--- src/rtl/retire_trace_monitor.sv ---
// retire_trace_monitor
// Passive shadow of the RV12 IF..WB pipeline. Tracks pc/insn/bubble per stage
// from IF fetch data plus stall/flush/exception, and emits one registered
// retirement record per committed instruction. The next-pc of a record is only
// known at the following retirement, so one record is always held pending.
// Never drives the core.
module retire_trace_monitor #(
    parameter logic [31:0] PC_INIT  = 32'h0000_0200,
    parameter logic [31:0] NOP_INSN = 32'h0000_0013
) (
    input  logic        clk,
    input  logic        rst_n,

    input  logic [31:0] if_pc_i,
    input  logic [31:0] if_insn_i,
    input  logic        if_bubble_i,
    input  logic        id_stall_i,
    input  logic        bu_flush_i,
    input  logic        ex_exception_i,

    input  logic        wb_we_i,
    input  logic [4:0]  wb_dst_i,
    input  logic [31:0] wb_r_i,

    output logic        rv_valid_o,
    output logic [63:0] rv_order_o,
    output logic [31:0] rv_insn_o,
    output logic [31:0] rv_pc_rdata_o,
    output logic [31:0] rv_pc_wdata_o,
    output logic [4:0]  rv_rd_addr_o,
    output logic [31:0] rv_rd_wdata_o
);

    // ------------------------------------------------------------------
    // Shadow pipeline state
    // ------------------------------------------------------------------
    logic [31:0] pd_pc_q,   pd_pc_d;
    logic [31:0] pd_insn_q, pd_insn_d;
    logic        pd_bubble_q, pd_bubble_d;

    logic [31:0] id_pc_q,   id_pc_d;
    logic [31:0] id_insn_q, id_insn_d;
    logic        id_bubble_q, id_bubble_d;

    logic [31:0] ex_pc_q,   ex_pc_d;
    logic [31:0] ex_insn_q, ex_insn_d;
    logic        ex_bubble_q, ex_bubble_d;

    logic [31:0] mem_pc_q,   mem_pc_d;
    logic [31:0] mem_insn_q, mem_insn_d;
    logic        mem_bubble_q, mem_bubble_d;

    logic [31:0] wb_pc_q,   wb_pc_d;
    logic [31:0] wb_insn_q, wb_insn_d;
    logic        wb_bubble_q, wb_bubble_d;

    // ------------------------------------------------------------------
    // Pending record (waiting for its next-pc) and output registers
    // ------------------------------------------------------------------
    logic        pend_valid_q, pend_valid_d;
    logic [31:0] pend_pc_q,    pend_pc_d;
    logic [31:0] pend_insn_q,  pend_insn_d;
    logic [4:0]  pend_rd_q,    pend_rd_d;
    logic [31:0] pend_wdata_q, pend_wdata_d;

    logic [63:0] order_q, order_d;

    logic        rv_valid_q,    rv_valid_d;
    logic [63:0] rv_order_q,    rv_order_d;
    logic [31:0] rv_insn_q,     rv_insn_d;
    logic [31:0] rv_pc_rdata_q, rv_pc_rdata_d;
    logic [31:0] rv_pc_wdata_q, rv_pc_wdata_d;
    logic [4:0]  rv_rd_addr_q,  rv_rd_addr_d;
    logic [31:0] rv_rd_wdata_q, rv_rd_wdata_d;

    logic        capture;
    logic        emit;
    logic [4:0]  cap_rd;
    logic [31:0] cap_wdata;

    // Next state of PD and ID: both freeze their payload on an ID stall.
    // A stall still bubbles ID because the instruction it held moves into EX.
    always_comb begin
        pd_pc_d     = pd_pc_q;
        pd_insn_d   = pd_insn_q;
        pd_bubble_d = pd_bubble_q;
        id_pc_d     = id_pc_q;
        id_insn_d   = id_insn_q;

        if (!id_stall_i) begin
            pd_pc_d   = if_pc_i & ~32'h0000_0003;
            pd_insn_d = if_insn_i;
            id_pc_d   = pd_pc_q;
            id_insn_d = pd_insn_q;
        end

        if (bu_flush_i || ex_exception_i) begin
            pd_bubble_d = 1'b1;
        end else if (!id_stall_i) begin
            pd_bubble_d = if_bubble_i;
        end

        id_bubble_d = (bu_flush_i || id_stall_i || ex_exception_i) ? 1'b1 : pd_bubble_q;
    end

    // Next state of EX, MEM and WB: advance every cycle; EX is killed by an exception.
    always_comb begin
        ex_pc_d      = id_pc_q;
        ex_insn_d    = id_insn_q;
        ex_bubble_d  = ex_exception_i ? 1'b1 : id_bubble_q;

        mem_pc_d     = ex_pc_q;
        mem_insn_d   = ex_insn_q;
        mem_bubble_d = ex_bubble_q;

        wb_pc_d      = mem_pc_q;
        wb_insn_d    = mem_insn_q;
        wb_bubble_d  = mem_bubble_q;
    end

    // Shadow pipeline registers, reset to a column of bubbled NOPs at PC_INIT.
    always_ff @(posedge clk or negedge rst_n) begin
        if (!rst_n) begin
            pd_pc_q      <= PC_INIT;
            pd_insn_q    <= NOP_INSN;
            pd_bubble_q  <= 1'b1;
            id_pc_q      <= PC_INIT;
            id_insn_q    <= NOP_INSN;
            id_bubble_q  <= 1'b1;
            ex_pc_q      <= PC_INIT;
            ex_insn_q    <= NOP_INSN;
            ex_bubble_q  <= 1'b1;
            mem_pc_q     <= PC_INIT;
            mem_insn_q   <= NOP_INSN;
            mem_bubble_q <= 1'b1;
            wb_pc_q      <= PC_INIT;
            wb_insn_q    <= NOP_INSN;
            wb_bubble_q  <= 1'b1;
        end else begin
            pd_pc_q      <= pd_pc_d;
            pd_insn_q    <= pd_insn_d;
            pd_bubble_q  <= pd_bubble_d;
            id_pc_q      <= id_pc_d;
            id_insn_q    <= id_insn_d;
            id_bubble_q  <= id_bubble_d;
            ex_pc_q      <= ex_pc_d;
            ex_insn_q    <= ex_insn_d;
            ex_bubble_q  <= ex_bubble_d;
            mem_pc_q     <= mem_pc_d;
            mem_insn_q   <= mem_insn_d;
            mem_bubble_q <= mem_bubble_d;
            wb_pc_q      <= wb_pc_d;
            wb_insn_q    <= wb_insn_d;
            wb_bubble_q  <= wb_bubble_d;
        end
    end

    // Retirement capture: the WB shadow holds a live instruction. Writes to x0
    // and non-writing instructions both report rd 0 with zero data.
    always_comb begin
        capture   = !wb_bubble_q;
        emit      = capture && pend_valid_q;
        cap_rd    = (wb_we_i && (wb_dst_i != 5'd0)) ? wb_dst_i : 5'd0;
        cap_wdata = (cap_rd != 5'd0) ? wb_r_i : 32'd0;
    end

    // Pending buffer and output record next state: emit the old pending record
    // (its next-pc is the pc now retiring), then replace it with the new one.
    always_comb begin
        pend_valid_d  = pend_valid_q;
        pend_pc_d     = pend_pc_q;
        pend_insn_d   = pend_insn_q;
        pend_rd_d     = pend_rd_q;
        pend_wdata_d  = pend_wdata_q;
        order_d       = order_q;

        rv_valid_d    = 1'b0;
        rv_order_d    = rv_order_q;
        rv_insn_d     = rv_insn_q;
        rv_pc_rdata_d = rv_pc_rdata_q;
        rv_pc_wdata_d = rv_pc_wdata_q;
        rv_rd_addr_d  = rv_rd_addr_q;
        rv_rd_wdata_d = rv_rd_wdata_q;

        if (emit) begin
            rv_valid_d    = 1'b1;
            rv_order_d    = order_q;
            rv_insn_d     = pend_insn_q;
            rv_pc_rdata_d = pend_pc_q;
            rv_pc_wdata_d = wb_pc_q;
            rv_rd_addr_d  = pend_rd_q;
            rv_rd_wdata_d = pend_wdata_q;
            order_d       = order_q + 64'd1;
        end

        if (capture) begin
            pend_valid_d = 1'b1;
            pend_pc_d    = wb_pc_q;
            pend_insn_d  = wb_insn_q;
            pend_rd_d    = cap_rd;
            pend_wdata_d = cap_wdata;
        end
    end

    // Pending buffer, order counter and registered record outputs.
    always_ff @(posedge clk or negedge rst_n) begin
        if (!rst_n) begin
            pend_valid_q  <= 1'b0;
            pend_pc_q     <= 32'd0;
            pend_insn_q   <= 32'd0;
            pend_rd_q     <= 5'd0;
            pend_wdata_q  <= 32'd0;
            order_q       <= 64'd0;
            rv_valid_q    <= 1'b0;
            rv_order_q    <= 64'd0;
            rv_insn_q     <= 32'd0;
            rv_pc_rdata_q <= 32'd0;
            rv_pc_wdata_q <= 32'd0;
            rv_rd_addr_q  <= 5'd0;
            rv_rd_wdata_q <= 32'd0;
        end else begin
            pend_valid_q  <= pend_valid_d;
            pend_pc_q     <= pend_pc_d;
            pend_insn_q   <= pend_insn_d;
            pend_rd_q     <= pend_rd_d;
            pend_wdata_q  <= pend_wdata_d;
            order_q       <= order_d;
            rv_valid_q    <= rv_valid_d;
            rv_order_q    <= rv_order_d;
            rv_insn_q     <= rv_insn_d;
            rv_pc_rdata_q <= rv_pc_rdata_d;
            rv_pc_wdata_q <= rv_pc_wdata_d;
            rv_rd_addr_q  <= rv_rd_addr_d;
            rv_rd_wdata_q <= rv_rd_wdata_d;
        end
    end

    assign rv_valid_o    = rv_valid_q;
    assign rv_order_o    = rv_order_q;
    assign rv_insn_o     = rv_insn_q;
    assign rv_pc_rdata_o = rv_pc_rdata_q;
    assign rv_pc_wdata_o = rv_pc_wdata_q;
    assign rv_rd_addr_o  = rv_rd_addr_q;
    assign rv_rd_wdata_o = rv_rd_wdata_q;

endmodule

--- config.mk ---
export PLATFORM = asap7
export DESIGN_NAME = retire_trace_monitor
export DESIGN_NICKNAME = d
export VERILOG_FILES = /design/src/rtl/retire_trace_monitor.sv
export SDC_FILE = /design/constraint.sdc
export NUM_CORES = 1
export LEC_CHECK = 0
export ABC_AREA = 0
export BUFFER_PORTS_ARGS = -buffer_cell BUFx2_ASAP7_75t_R
export CORE_MARGIN = 1
export CORE_UTILIZATION = 64
export CORNER = WC
export DETAILED_ROUTE_END_ITERATION = 10
export MAX_ROUTING_LAYER = M5
export PLACE_DENSITY = 0.95
export SYNTH_ARGS = -nofsm -noshare
export SYNTH_HDL_FRONTEND = slang
export SYNTH_SLANG_ARGS = --single-unit
--- constraint.sdc ---
# times in ps, capacitances in fF
create_clock -name clk -period 1576 [get_ports clk]
set_input_delay 315.2 -clock clk [delete_from_list [all_inputs] [get_ports clk]]
set_output_delay 315.2 -clock clk [all_outputs]
set_load 2 [all_outputs]
## Word level (Yosys, flattened, before mapping)

Cells that the tools add are included.

| storage, ports and cells | value |
|---|---|
| logic and storage cells | 45 |
| flip-flop bits (word level) | 673 |
| output and inout port bits | 198 |

| cells by class | value |
|---|---|
| add/subtract/negate cells | 1 |
| multiplexer cells | 7 |
| reductions and logical operators | 8 |
| equal/unequal tests | 1 |

Operators by type and width:

| operator | count |
|---|---|
| adder 64 x 1 -> 64 bit (second input constant) | 1 |
| 2-to-1 mux 32 bit | 1 |
| nonzero test 5 bit | 2 |
| 2-to-1 mux 1 bit | 5 |
| 2-to-1 mux 5 bit | 1 |
| logical OR 1 bit | 3 |
| logical AND 1 bit | 2 |
| inequality test 2 x 1 -> 1 bit (second input constant) | 1 |
| zero test 1 bit | 1 |

## Depth between registers and ports, before layout

Gate-level depths: netlist of run 1.

| depth | value |
|---|---|
| word-level depth | 5 |
| depth in mapped cells | 7 |

## Least setup slack after synthesis of run 1

No wires, ideal clock.

| timing path | value |
|---|---|
| kind | in2reg |
| from | input port id_stall_i |
| to | register id_insn_q[10], in the netlist ex_insn_d[10] |
| data arrival time | 511.1 ps |
| slack | 1030.8 ps |
| stages | 5 |
| path buffers | 3 |
| cell sequence | BUFx2 BUFx2 BUFx2 NAND2x1 OA21x2 |

RTL lines:

| what | RTL line | RTL |
|---|---|---|
| start, declared | 17 | `input logic id_stall_i,` |
| end signal, assigned | 144 | `id_insn_q <= id_insn_d;` |
| end, declared | 42 | `logic [31:0] id_insn_q, id_insn_d;` |

## Worst setup path in the final report of run 1

| timing path | value |
|---|---|
| from | register wb_bubble_q |
| to | register rv_order_q[34], in the netlist rv_order_o[34] |

| on the way | value |
|---|---|
| word-level cells in the longest chain between the ends | 2 |

RTL lines:

| what | RTL line | RTL |
|---|---|---|
| start, declared | 55 | `logic wb_bubble_q, wb_bubble_d;` |
| start signal, assigned | 154 | `wb_bubble_q <= wb_bubble_d;` |
| zero test 1 bit | 161 | `capture = !wb_bubble_q;` |
| logical AND 1 bit | 162 | `emit = capture && pend_valid_q;` |
| end signal, assigned | 229 | `rv_order_q <= rv_order_d;` |
| end, declared | 69 | `logic [63:0] rv_order_q, rv_order_d;` |

Every way passes these cells.
A chain may end at the register's enable or synchronous reset.

==> impl_metrics.env, run 1 <==
export IMPL_ir_worst_vdd_uv=807
export IMPL_ff_latch_area_um2=255
export IMPL_antenna_cells=0
export IMPL_grt_pass1_vias=22056
export IMPL_hold_buffers=0
export IMPL_finalPower_mw=0.829
export IMPL_dp_cells=3402
export IMPL_cts_setup_buffers=0
export IMPL_whs_path_depth=1
export IMPL_port_buffers=299
export IMPL_cts_resized=0
export IMPL_period_minus_slack_ps=751
export IMPL_leakage_nw=3820
export IMPL_postSynthAreaPerCell_um2=0.166
export IMPL_overflow=0
export IMPL_rows=90
export IMPL_ys_warn_count=1
export IMPL_place_hpwl_mm=4.89
export IMPL_fin_util_pct=75.8
export IMPL_die_area_um2=709
export IMPL_min_period_over_period_pct=47.6
export IMPL_clock_latency_ps=138
export IMPL_syn_inst=2344
export IMPL_finalSetupTns_ps=0
export IMPL_cts_sinks=673
export IMPL_crit_arrival_ps=845
export IMPL_nNetsFinal=3368
export IMPL_synth_seq_cells=673
export IMPL_grt_start_max_net_pins=107
export IMPL_cts_tree="built"
export IMPL_hold_path_class="reg -> reg"
export IMPL_power_density_mw_per_mm2=1830
export IMPL_setup_ws_ps=825
export IMPL_crit_required_ps=1670
export IMPL_syn2layout_area_growth_pct=16.7
export IMPL_finalHoldViolations=0
export IMPL_drv_slew=0
export IMPL_drv_cap=0
export IMPL_synthTopCellsByArea="DFFASRHQNx1 66%, OA21x2 8.4%, INVx1 6.2%, NAND2x1 5.0%, OR3x1 2.9%"
export IMPL_final_layout_size_suffix_gt1_share_pct=25.4
export IMPL_gp_congestion=0.683
export IMPL_clkTransAtPathRegs_ps=24
export IMPL_routed_wl_mm=7.31
export IMPL_max_slew_worst_pin_slew_ps=312
export IMPL_die_height_um=26.6
export IMPL_relSlewSlack_pct=2.43
export IMPL_ff2ff_path_depth=6
export IMPL_rsz0062_at_grt="false"
export IMPL_root_buffer="BUFx8"
export IMPL_core_um2=597
export IMPL_cp_max_fo=86
export IMPL_drt_pass1_iterations=4
export IMPL_grt_first_pass_wirelength_mm=11.6
export IMPL_synth_area_um2=388
export IMPL_startpoint_type="register"
export IMPL_yosysSeqAreaShare_pct=65.7
export IMPL_yosys_area_top_type_share_pct=65.7
export IMPL_outcome="finished clean"
export IMPL_cts_made_buffers=36
export IMPL_grtUsageTotal_pct=16.2
export IMPL_route_detailed_drc=0
export IMPL_whs_ps=59.6
export IMPL_fin_skew_ps=17.4
export IMPL_io_pins=306
export IMPL_finish_instance_area_um2=453
export IMPL_viasPerCell=6.89
export IMPL_multi_input_area_um2=100
export IMPL_fillers=2092
export IMPL_clockBufferDepth=3
export IMPL_die_w_um=26.6
export IMPL_finalNonFillerCells=3463
export IMPL_wl_per_cell_um=2.11
export IMPL_ant_nets=0
export IMPL_dp_slack_ps=813
export IMPL_post_dp_cell_area_um2=439
export IMPL_htree_levels=2
export IMPL_yosysTopAreaCell="DFFASRHQNx1"
export IMPL_vias=23867
export IMPL_fmax_ghz=1.33
export IMPL_endpoint_kind="register"
export IMPL_drt_iter0_markers=1082
export IMPL_start_util_pct=65.0
export IMPL_worstSetupPathType="reg -> reg"
export IMPL_netlist_cell_type_count=20
export IMPL_finalSetupViolCount=0
## worst max-delay path, cell delays in order, from the launching register on
cell and delay (ps):
DFFASRHQNx1 113, INVx4 78, NOR2x1 112, BUFx2 121, BUFx5 133, NAND2x1 51
OA21x2 42
## logic make-up (layout without fill, tap and decap cells)
family	Yosys count	after routing	share of synthesized area, %
AO/OA/AOI/OAI	417	417	11.0
buffers and inverters	661	925	8.34
flip-flops	673	673	65.7
AND/OR/NAND/NOR	527	527	12.3
other	2	677	0.0225
XOR/XNOR	64	64	2.65
## power breakdown
| part | internal [mW] | switching [mW] | total [mW] |
|---|---|---|---|
| logic | 0.0698 | 0.0854 | 0.157 |
| clock network | 0.137 | 0.130 | 0.267 |
| registers | 0.383 | 0.0204 | 0.405 |
## synthesized netlist by cell type (all sizes together)
cell type,count
XNOR2,15
DFFASRHQN,673
XOR2,49
AND2,62
INV,546
OA21,318
OR2,10
BUF,115
TIEHI,1
OR4,57
OR5,26
NAND2,221
TIELO,1
OR3,130
AO21,67
AND3,6
AO22,32
NOR2,15
## placed cells by master, fill, tap and decap left out, types with 31 or more instances in the layout
cell type,instances
DFFASRHQNx1,673
TIEHIx1,673
INVx1,544
OA21x2,318
BUFx2,306
NAND2x1,221
OR3x1,130
AO21x1,67
AND2x2,62
OR4x1,57
XOR2x2,49
AO22x1,32
BUFx16f,31
## sequential cells by signal (all words and copies together) (netlist names), 32 cells and up
name / cells
order_q: 64
rv_insn_o: 32
ex_insn_d: 32
rv_rd_wdata_o: 32
ex_insn_q: 32
rv_order_o: 64
pend_wdata_q: 32
pend_insn_q: 32
pd_insn_q: 32
wb_insn_q: 32
mem_insn_q: 32
## cell type report
type / instances / share of cell area (%)
clock buffers: 51 / 2.87
clock inverters: 10 / 0.271
inverters: 546 / 5.29
multi-input cells: 1008 / 22.2
flip-flops and latches: 673 / 56.3
well taps: 180 / 1.16
tie cells: 677 / 6.54
repair buffers: 318 / 5.33
## final timing paths
kind | from | slack [ps] | endpoint
worst max-delay path | wb_bubble_q | 825 | rv_order_o[34]
worst min-delay path | mem_insn_q[5] | 60 | wb_insn_q[5]
worst max register to register | wb_bubble_q | 825 | rv_order_o[34]
worst min register to register | mem_insn_q[5] | 60 | wb_insn_q[5]
max in group asynchronous | rst_n | 934 | wb_insn_q[1]
min in group asynchronous | rst_n | 189 | ex_pc_q[21]
## routing by layer
layer	routed length (µm)	part of all wire (%)	vias up	track usage [%]
M7	0	0	-	-
M6	0	0	0	-
M5	279	3.8	0	2.80
M4	1000	14	263	3.01
M3	3900	53	2217	27.1
M2	2120	29	13065	28.1
M1	-	-	8322	-
Power figures use the tool's default switching activity.
==> inputs of run 2 (changes only) <==
--- a/config.mk
+++ b/config.mk
@@ -8,11 +8,11 @@
 export ABC_AREA = 0
 export BUFFER_PORTS_ARGS = -buffer_cell BUFx2_ASAP7_75t_R
 export CORE_MARGIN = 1
-export CORE_UTILIZATION = 64
+export CORE_UTILIZATION = 53
 export CORNER = WC
 export DETAILED_ROUTE_END_ITERATION = 10
 export MAX_ROUTING_LAYER = M5
-export PLACE_DENSITY = 0.95
+export PLACE_DENSITY = 0.85
 export SYNTH_ARGS = -nofsm -noshare
 export SYNTH_HDL_FRONTEND = slang
 export SYNTH_SLANG_ARGS = --single-unit
==> constraint.sdc (replaced) <==
# times in ps, capacitances in fF
create_clock -name clk -period 690 [get_ports clk]
set_input_delay 138 -clock clk [delete_from_list [all_inputs] [get_ports clk]]
set_output_delay 138 -clock clk [all_outputs]
set_load 2 [all_outputs]
==> run 2 against run 1 <==
Net effect: final area grew 1.0%; worst setup slack got worse by 720 ps; clock power grew 140%; sequential power up 130%; core utilization down 12 points; final cell count rose by 2.4%; sequential share of layout area shrank 0.58 points; die area grew 19%; global-route usage down 3.8 points.
==> impl_metrics.env, run 2 (synthesis results as in run 1) <==
export IMPL_outcome="finished clean"
export IMPL_fillers=3195
export IMPL_cts_setup_buffers=0
export IMPL_viasPerCell=6.41
export IMPL_slowest_delay_ps=126
export IMPL_grt_first_pass_wirelength_mm=10.6
export IMPL_place_hpwl_mm=4.69
export IMPL_crit_required_ps=794
export IMPL_reg2reg_setup_slack_ps=105
export IMPL_port_buffers=299
export IMPL_clock_latency_ps=137
export IMPL_drt_iter0_markers=590
export IMPL_grt_busiest_layer="M2"
export IMPL_die_w_um=29.1
export IMPL_cts_tree="built"
export IMPL_cts_sinks=673
export IMPL_root_buffer="BUFx8"
export IMPL_fmax_ghz=1.71
export IMPL_final_layout_size_suffix_gt1_share_pct=25.8
export IMPL_start_util_pct=53.8
export IMPL_power_density_mw_per_mm2=4180
export IMPL_antenna_cells=0
export IMPL_endpoint="order_q[35]"
export IMPL_grt_start_max_net_pins=103
export IMPL_hold_path_class="in -> reg"
export IMPL_endpoint_kind="register"
export IMPL_post_dp_cell_area_um2=442
export IMPL_die_height_um=29.1
export IMPL_reg2reg_from="order_q[5]"
export IMPL_relSlewSlack_pct=12.9
export IMPL_ff2ff_path_depth=5
export IMPL_drt_pass1_iterations=4
export IMPL_max_slew_worst_pin_slew_ps=279
export IMPL_rsz0062_at_grt="false"
export IMPL_final_cell_mix="673 x DFFASRHQNx1, 673 x TIEHIx1, 544 x INVx1, 318 x OA21x2, 312 x BUFx2"
export IMPL_cp_slowest_cell="DFFASRHQNx1"
export IMPL_io_pins=306
export IMPL_leakage_nw=3870
export IMPL_htree_levels=2
export IMPL_ant_nets=0
export IMPL_min_period_over_period_pct=84.8
export IMPL_fin_skew_ps=17.1
export IMPL_rr_endpoint="order_q[35]"
export IMPL_cts_made_buffers=36
export IMPL_clockBufferDepth=3
export IMPL_finalHoldViolations=0
export IMPL_die_area_um2=844
export IMPL_syn2layout_area_growth_pct=17.9
export IMPL_startpoint_type="register"
export IMPL_route_detailed_drc=0
export IMPL_critPathLaunch="order_q[5]"
export IMPL_gp_congestion=0.655
export IMPL_grt_m4_usage_pct=2.20
export IMPL_grtUsagem3_pct=19.8
export IMPL_period_minus_slack_ps=585
export IMPL_finalSetupViolCount=0
export IMPL_ir_worst_vdd_uv=3660
export IMPL_clkTransAtPathRegs_ps=24
export IMPL_finalSetupTns_ps=0
export IMPL_vias=22733
export IMPL_finish_instance_area_um2=457
export IMPL_path_cells="OR4x1 -> OR5x1 -> OR4x1 -> OR5x1 -> XOR2x2"
export IMPL_nNetsFinal=3382
export IMPL_m2_usage_pct=22.8
export IMPL_drv_cap=0
export IMPL_grt_pass1_vias=20630
export IMPL_drv_slew=0
export IMPL_grtUsageTotal_pct=12.4
export IMPL_rows=99
export IMPL_routed_wl_mm=6.70
export IMPL_cp_max_fo=7
export IMPL_worstSetupPathType="reg -> reg"
export IMPL_overflow=0
export IMPL_core_um2=722
export IMPL_wl_per_cell_um=1.89
export IMPL_crit_arrival_ps=690
[run 2: layout make-up]
| type | instances | area (µm²) | share of cell area (%) |
|---|---|---|---|
| Tie cell | 677 | 29.6 | 6.47 |
| Inverter | 546 | 24.0 | 5.24 |
| Timing Repair Buffer | 332 | 25.5 | 5.58 |
| Tap cell | 248 | 7.23 | 1.58 |
| Clock buffer | 55 | 14.1 | 3.08 |
| Sequential cell | 673 | 255 | 55.8 |
| Clock inverter | 8 | 1.41 | 0.309 |
| Multi-Input combinational cell | 1008 | 100 | 22.0 |
[run 2: per-layer routing]
metal	wire length (µm)	share of wire, %	up-vias
M7	0	0	-
M6	0	0	0
M5	255	3.8	0
M4	721	11	236
M3	3390	51	1460
M2	2330	35	12685
M1	-	-	8352
[run 2: worst min-delay path by stage]
stage	to	depth (start not counted)	slack, ps	from
6_report	pd_pc_q[29]	2	27	if_pc_i[29]
3_3_place_gp	wb_insn_q[4]	1	67	mem_insn_q[4]
4_1_cts	ex_pc_d[19]	1	14	rst_n
2_1_floorplan	mem_bubble_q	1	67	ex_bubble_q
5_1_grt	pd_pc_q[19]	2	15	if_pc_i[19]
3_5_place_dp	mem_insn_q[2]	1	68	ex_insn_q[2]
[run 2: repair_timing]
action	4_1_cts	5_1_grt
hold buffers	0	1
hold endpoints to repair	0	1
resized for setup	0	0
[run 2: through the flow]
| step | utilization [%] | instances | hold slack [ps] | power (mW) | setup slack [ps] |
|---|---|---|---|---|---|
| 2_1_floorplan | - | 3019 | 67.2 | 1.16 | 149 |
| 3_3_place_gp | 61.2 | 3483 | 67.3 | 1.28 | 123 |
| 3_5_place_dp | 61.2 | 3483 | 67.6 | 1.29 | 119 |
| 4_1_cts | 63.4 | 3546 | 13.8 | 1.92 | 110 |
| 5_1_grt | 63.4 | 3547 | 14.5 | 1.97 | 103 |
| 6_report | 63.4 | 3547 | 26.6 | 1.91 | 105 |
[run 2: report_power, final]
part           switching [mW]  internal, mW
combinational           0.189         0.160
clock                   0.299         0.341
sequential             0.0443         0.874
[run 2: critical path, delay by kind of cell (launching register included)]
kind             cells  cell delay [ps]
flip-flops           1              126
AND/OR/NAND/NOR      4              372
XOR/XNOR             1               53
==> inputs of run 3 (changes only) <==
--- a/config.mk
+++ b/config.mk
@@ -5,14 +5,14 @@
 export SDC_FILE = /design/constraint.sdc
 export NUM_CORES = 1
 export LEC_CHECK = 0
-export ABC_AREA = 0
+export ABC_AREA = 1
 export BUFFER_PORTS_ARGS = -buffer_cell BUFx2_ASAP7_75t_R
 export CORE_MARGIN = 1
-export CORE_UTILIZATION = 53
+export CORE_UTILIZATION = 54
 export CORNER = WC
 export DETAILED_ROUTE_END_ITERATION = 10
 export MAX_ROUTING_LAYER = M5
-export PLACE_DENSITY = 0.85
+export PLACE_DENSITY = 0.86
 export SYNTH_ARGS = -nofsm -noshare
 export SYNTH_HDL_FRONTEND = slang
 export SYNTH_SLANG_ARGS = --single-unit
==> constraint.sdc (replaced) <==
# times in ps, capacitances in fF
create_clock -name clk -period 499 [get_ports clk]
set_input_delay 99.8 -clock clk [delete_from_list [all_inputs] [get_ports clk]]
set_output_delay 99.8 -clock clk [all_outputs]
set_load 2 [all_outputs]
==> run 3 against run 2 <==
Net effect: critical path depth grew 1; total power rose by 20%; global-route usage is 0.60 points higher; die area is 0.56% higher; routed wire length grew 4.4%; final cell count rose by 5.9%; worst setup slack lost 64 ps; combinational power down 23%; clock power is 43% higher; first-iteration DRC count grew 20%; sequential cell count stayed put.
==> impl_metrics.env, run 3 <==
export IMPL_place_hpwl_mm=5.04
export IMPL_endpoint_kind="register"
export IMPL_yosysMostFrequentCell="DFFASRHQNx1"
export IMPL_synth_seq_cells=673
export IMPL_cts_sinks=673
export IMPL_leakage_nw=4290
export IMPL_relSlewSlack_pct=26.9
export IMPL_outcome="finished clean"
export IMPL_fmax_ghz=2.18
export IMPL_switchingPower_mw=0.650
export IMPL_multi_input_area_um2=115
export IMPL_port_buffers=299
export IMPL_routed_wl_mm=6.99
export IMPL_clockBufferDepth=3
export IMPL_gp_congestion=0.652
export IMPL_die_w_um=29.1
export IMPL_drv_slew=0
export IMPL_rows=100
export IMPL_synthFlopType="DFFASRHQNx1"
export IMPL_root_buffer="BUFx8"
export IMPL_hold_path_class="in -> reg"
export IMPL_ff_latch_area_um2=255
export IMPL_grt_start_max_net_pins=67
export IMPL_overflow=0
export IMPL_setup_ws_ps=40.6
export IMPL_yosysSeqAreaShare_pct=64.1
export IMPL_yosysTopAreaCell="DFFASRHQNx1"
export IMPL_p_clk_share_pct=39.8
export IMPL_clkTransAtPathRegs_ps=22
export IMPL_postSynthAreaPerCell_um2=0.166
export IMPL_grt_first_pass_wirelength_mm=11.2
export IMPL_crit_required_ps=604
export IMPL_power_density_mw_per_mm2=4800
export IMPL_min_period_over_period_pct=91.9
export IMPL_io_pins=306
export IMPL_die_area_um2=849
export IMPL_combPwrFrac_pct=11.7
export IMPL_final_cell_mix="673 x DFFASRHQNx1, 673 x TIEHIx1, 460 x INVx1, 447 x NOR2x1, 425 x BUFx2"
export IMPL_drt_iter0_markers=710
export IMPL_drt_pass1_iterations=4
export IMPL_yosys_area_top_type_share_pct=64.1
export IMPL_netlist_cell_type_count=33
export IMPL_post_dp_cell_area_um2=455
export IMPL_finalNonFillerCells=3758
export IMPL_core_um2=732
export IMPL_crit_arrival_ps=564
export IMPL_wl_per_cell_um=1.86
export IMPL_startpoint_type="register"
export IMPL_finalSetupViolCount=0
export IMPL_ir_worst_vdd_uv=3620
export IMPL_finalHoldViolations=0
export IMPL_nNetsFinal=3588
export IMPL_rsz0062_at_grt="false"
export IMPL_synthTopCellsByArea="DFFASRHQNx1 64%, NOR2x1 9.8%, AO21x1 7.0%, INVx1 5.1%, NAND2x1 2.2%"
export IMPL_drv_cap=0
export IMPL_die_height_um=29.1
export IMPL_async_flop_share_pct=100
export IMPL_final_layout_size_suffix_gt1_share_pct=19.2
export IMPL_cp_max_fo=5
export IMPL_viasPerCell=6.24
export IMPL_fillers=3056
export IMPL_switching_share_pct=28.2
export IMPL_syn_inst=2403
export IMPL_pwr_share_seq_pct=48.5
export IMPL_grt_pass1_vias=21776
export IMPL_max_slew_worst_pin_slew_ps=234
export IMPL_worstSetupPathType="reg -> reg"
export IMPL_period_minus_slack_ps=458
export IMPL_syn2layout_area_growth_pct=20.5
export IMPL_route_detailed_drc=0
export IMPL_cts_tree="built"
export IMPL_clock_latency_ps=138
export IMPL_cts_made_buffers=37
export IMPL_grtUsageTotal_pct=13.0
export IMPL_finalSetupTns_ps=0
export IMPL_vias=23468
export IMPL_dp_cells=3586
export IMPL_p_int_mw=1.65
export IMPL_synth_common_cells="673 x DFFASRHQNx1, 461 x INVx1, 447 x NOR2x1, 317 x AO21x1, 99 x NAND2x1"
export IMPL_finish_instance_area_um2=479
export IMPL_ys_warn_count=1
export IMPL_htree_levels=2
export IMPL_antenna_cells=0
export IMPL_fin_skew_ps=14.6
export IMPL_synth_area_um2=398
export IMPL_ant_nets=0
export IMPL_dp_slack_ps=-4.61
export IMPL_start_util_pct=54.3
## run 3: power groups by stage
stage | registers (mW) | logic (mW) | clock network (mW)
floorplan | 1.13 | 0.171 | 0
global placement | 1.13 | 0.251 | 0
detailed placement | 1.13 | 0.256 | 0
CTS | 1.12 | 0.268 | 0.925
global route | 1.12 | 0.287 | 0.963
finish | 1.12 | 0.269 | 0.917
## run 3: final timing paths
kind,from,endpoint,slack (ps),depth (start not counted)
worst max-delay path,order_q[9],order_q[51],41,6
max in group asynchronous,rst_n,mem_insn_q[30],314,4
worst min register to register,mem_insn_q[1],wb_insn_q[1],56,1
worst max register to register,order_q[9],order_q[51],41,6
min in group asynchronous,rst_n,pend_wdata_q[14],42,3
worst min-delay path,wb_r_i[14],pend_wdata_q[14],15,4
## run 3: cells by family after synthesis
family / share of synthesized area, %
and+or+nand+nor: 16.2
DFF: 64.1
buffers and inverters: 6.96
AOI/OAI and AO/OA: 10.5
xor gates and xnor gates: 2.15
other: 0.0220
## run 3: final cells by class
| class | count | area share, % |
|---|---|---|
| well taps | 251 | 1.53 |
| clock inverters | 10 | 0.417 |
| clock buffers | 56 | 3.06 |
| multi-input cells | 1169 | 24.0 |
| tie cells | 677 | 6.18 |
| repair buffers | 460 | 7.38 |
| flip-flops and latches | 673 | 53.2 |
| inverters | 462 | 4.24 |
## run 3: worst max-delay path, cell delays in order (launching register included)
cell and delay [ps]:
DFFASRHQNx1 119, NOR2x1 51, NAND2x1 53, NOR3x1 49, NAND3x1 66, NOR2x1 33
XOR2x2 53
## run 3: repair_timing
action	4_1_cts	5_1_grt
endpoints found under the hold margin	117	0
pin swaps	1	0
setup buffers	2	1
resized for setup	1	0
setup endpoints to repair	55	11
hold buffers	103	0
## run 3: through the flow
| step | hold slack (ps) | total power [mW] | utilization, % |
|---|---|---|---|
| after global placement | 67.4 | 1.38 | 62.1 |
| after CTS | 4.54 | 2.31 | 65.5 |
| final | 14.9 | 2.30 | 65.5 |
| after floorplan | 57.0 | 1.30 | - |
| after global routing | 2.03 | 2.37 | 65.5 |
| after detailed placement | 67.6 | 1.39 | 62.1 |
## run 3: metal layers
metal | vias to the layer above | global-route usage (%) | wire, µm | part of all wire [%]
M7 | - | - | 0 | 0
M6 | 0 | - | 0 | 0
M5 | 0 | 2.38 | 248 | 3.5
M4 | 261 | 1.85 | 768 | 11
M3 | 1572 | 21.7 | 3700 | 53
M2 | 12973 | 23.0 | 2270 | 33
M1 | 8662 | - | - | -
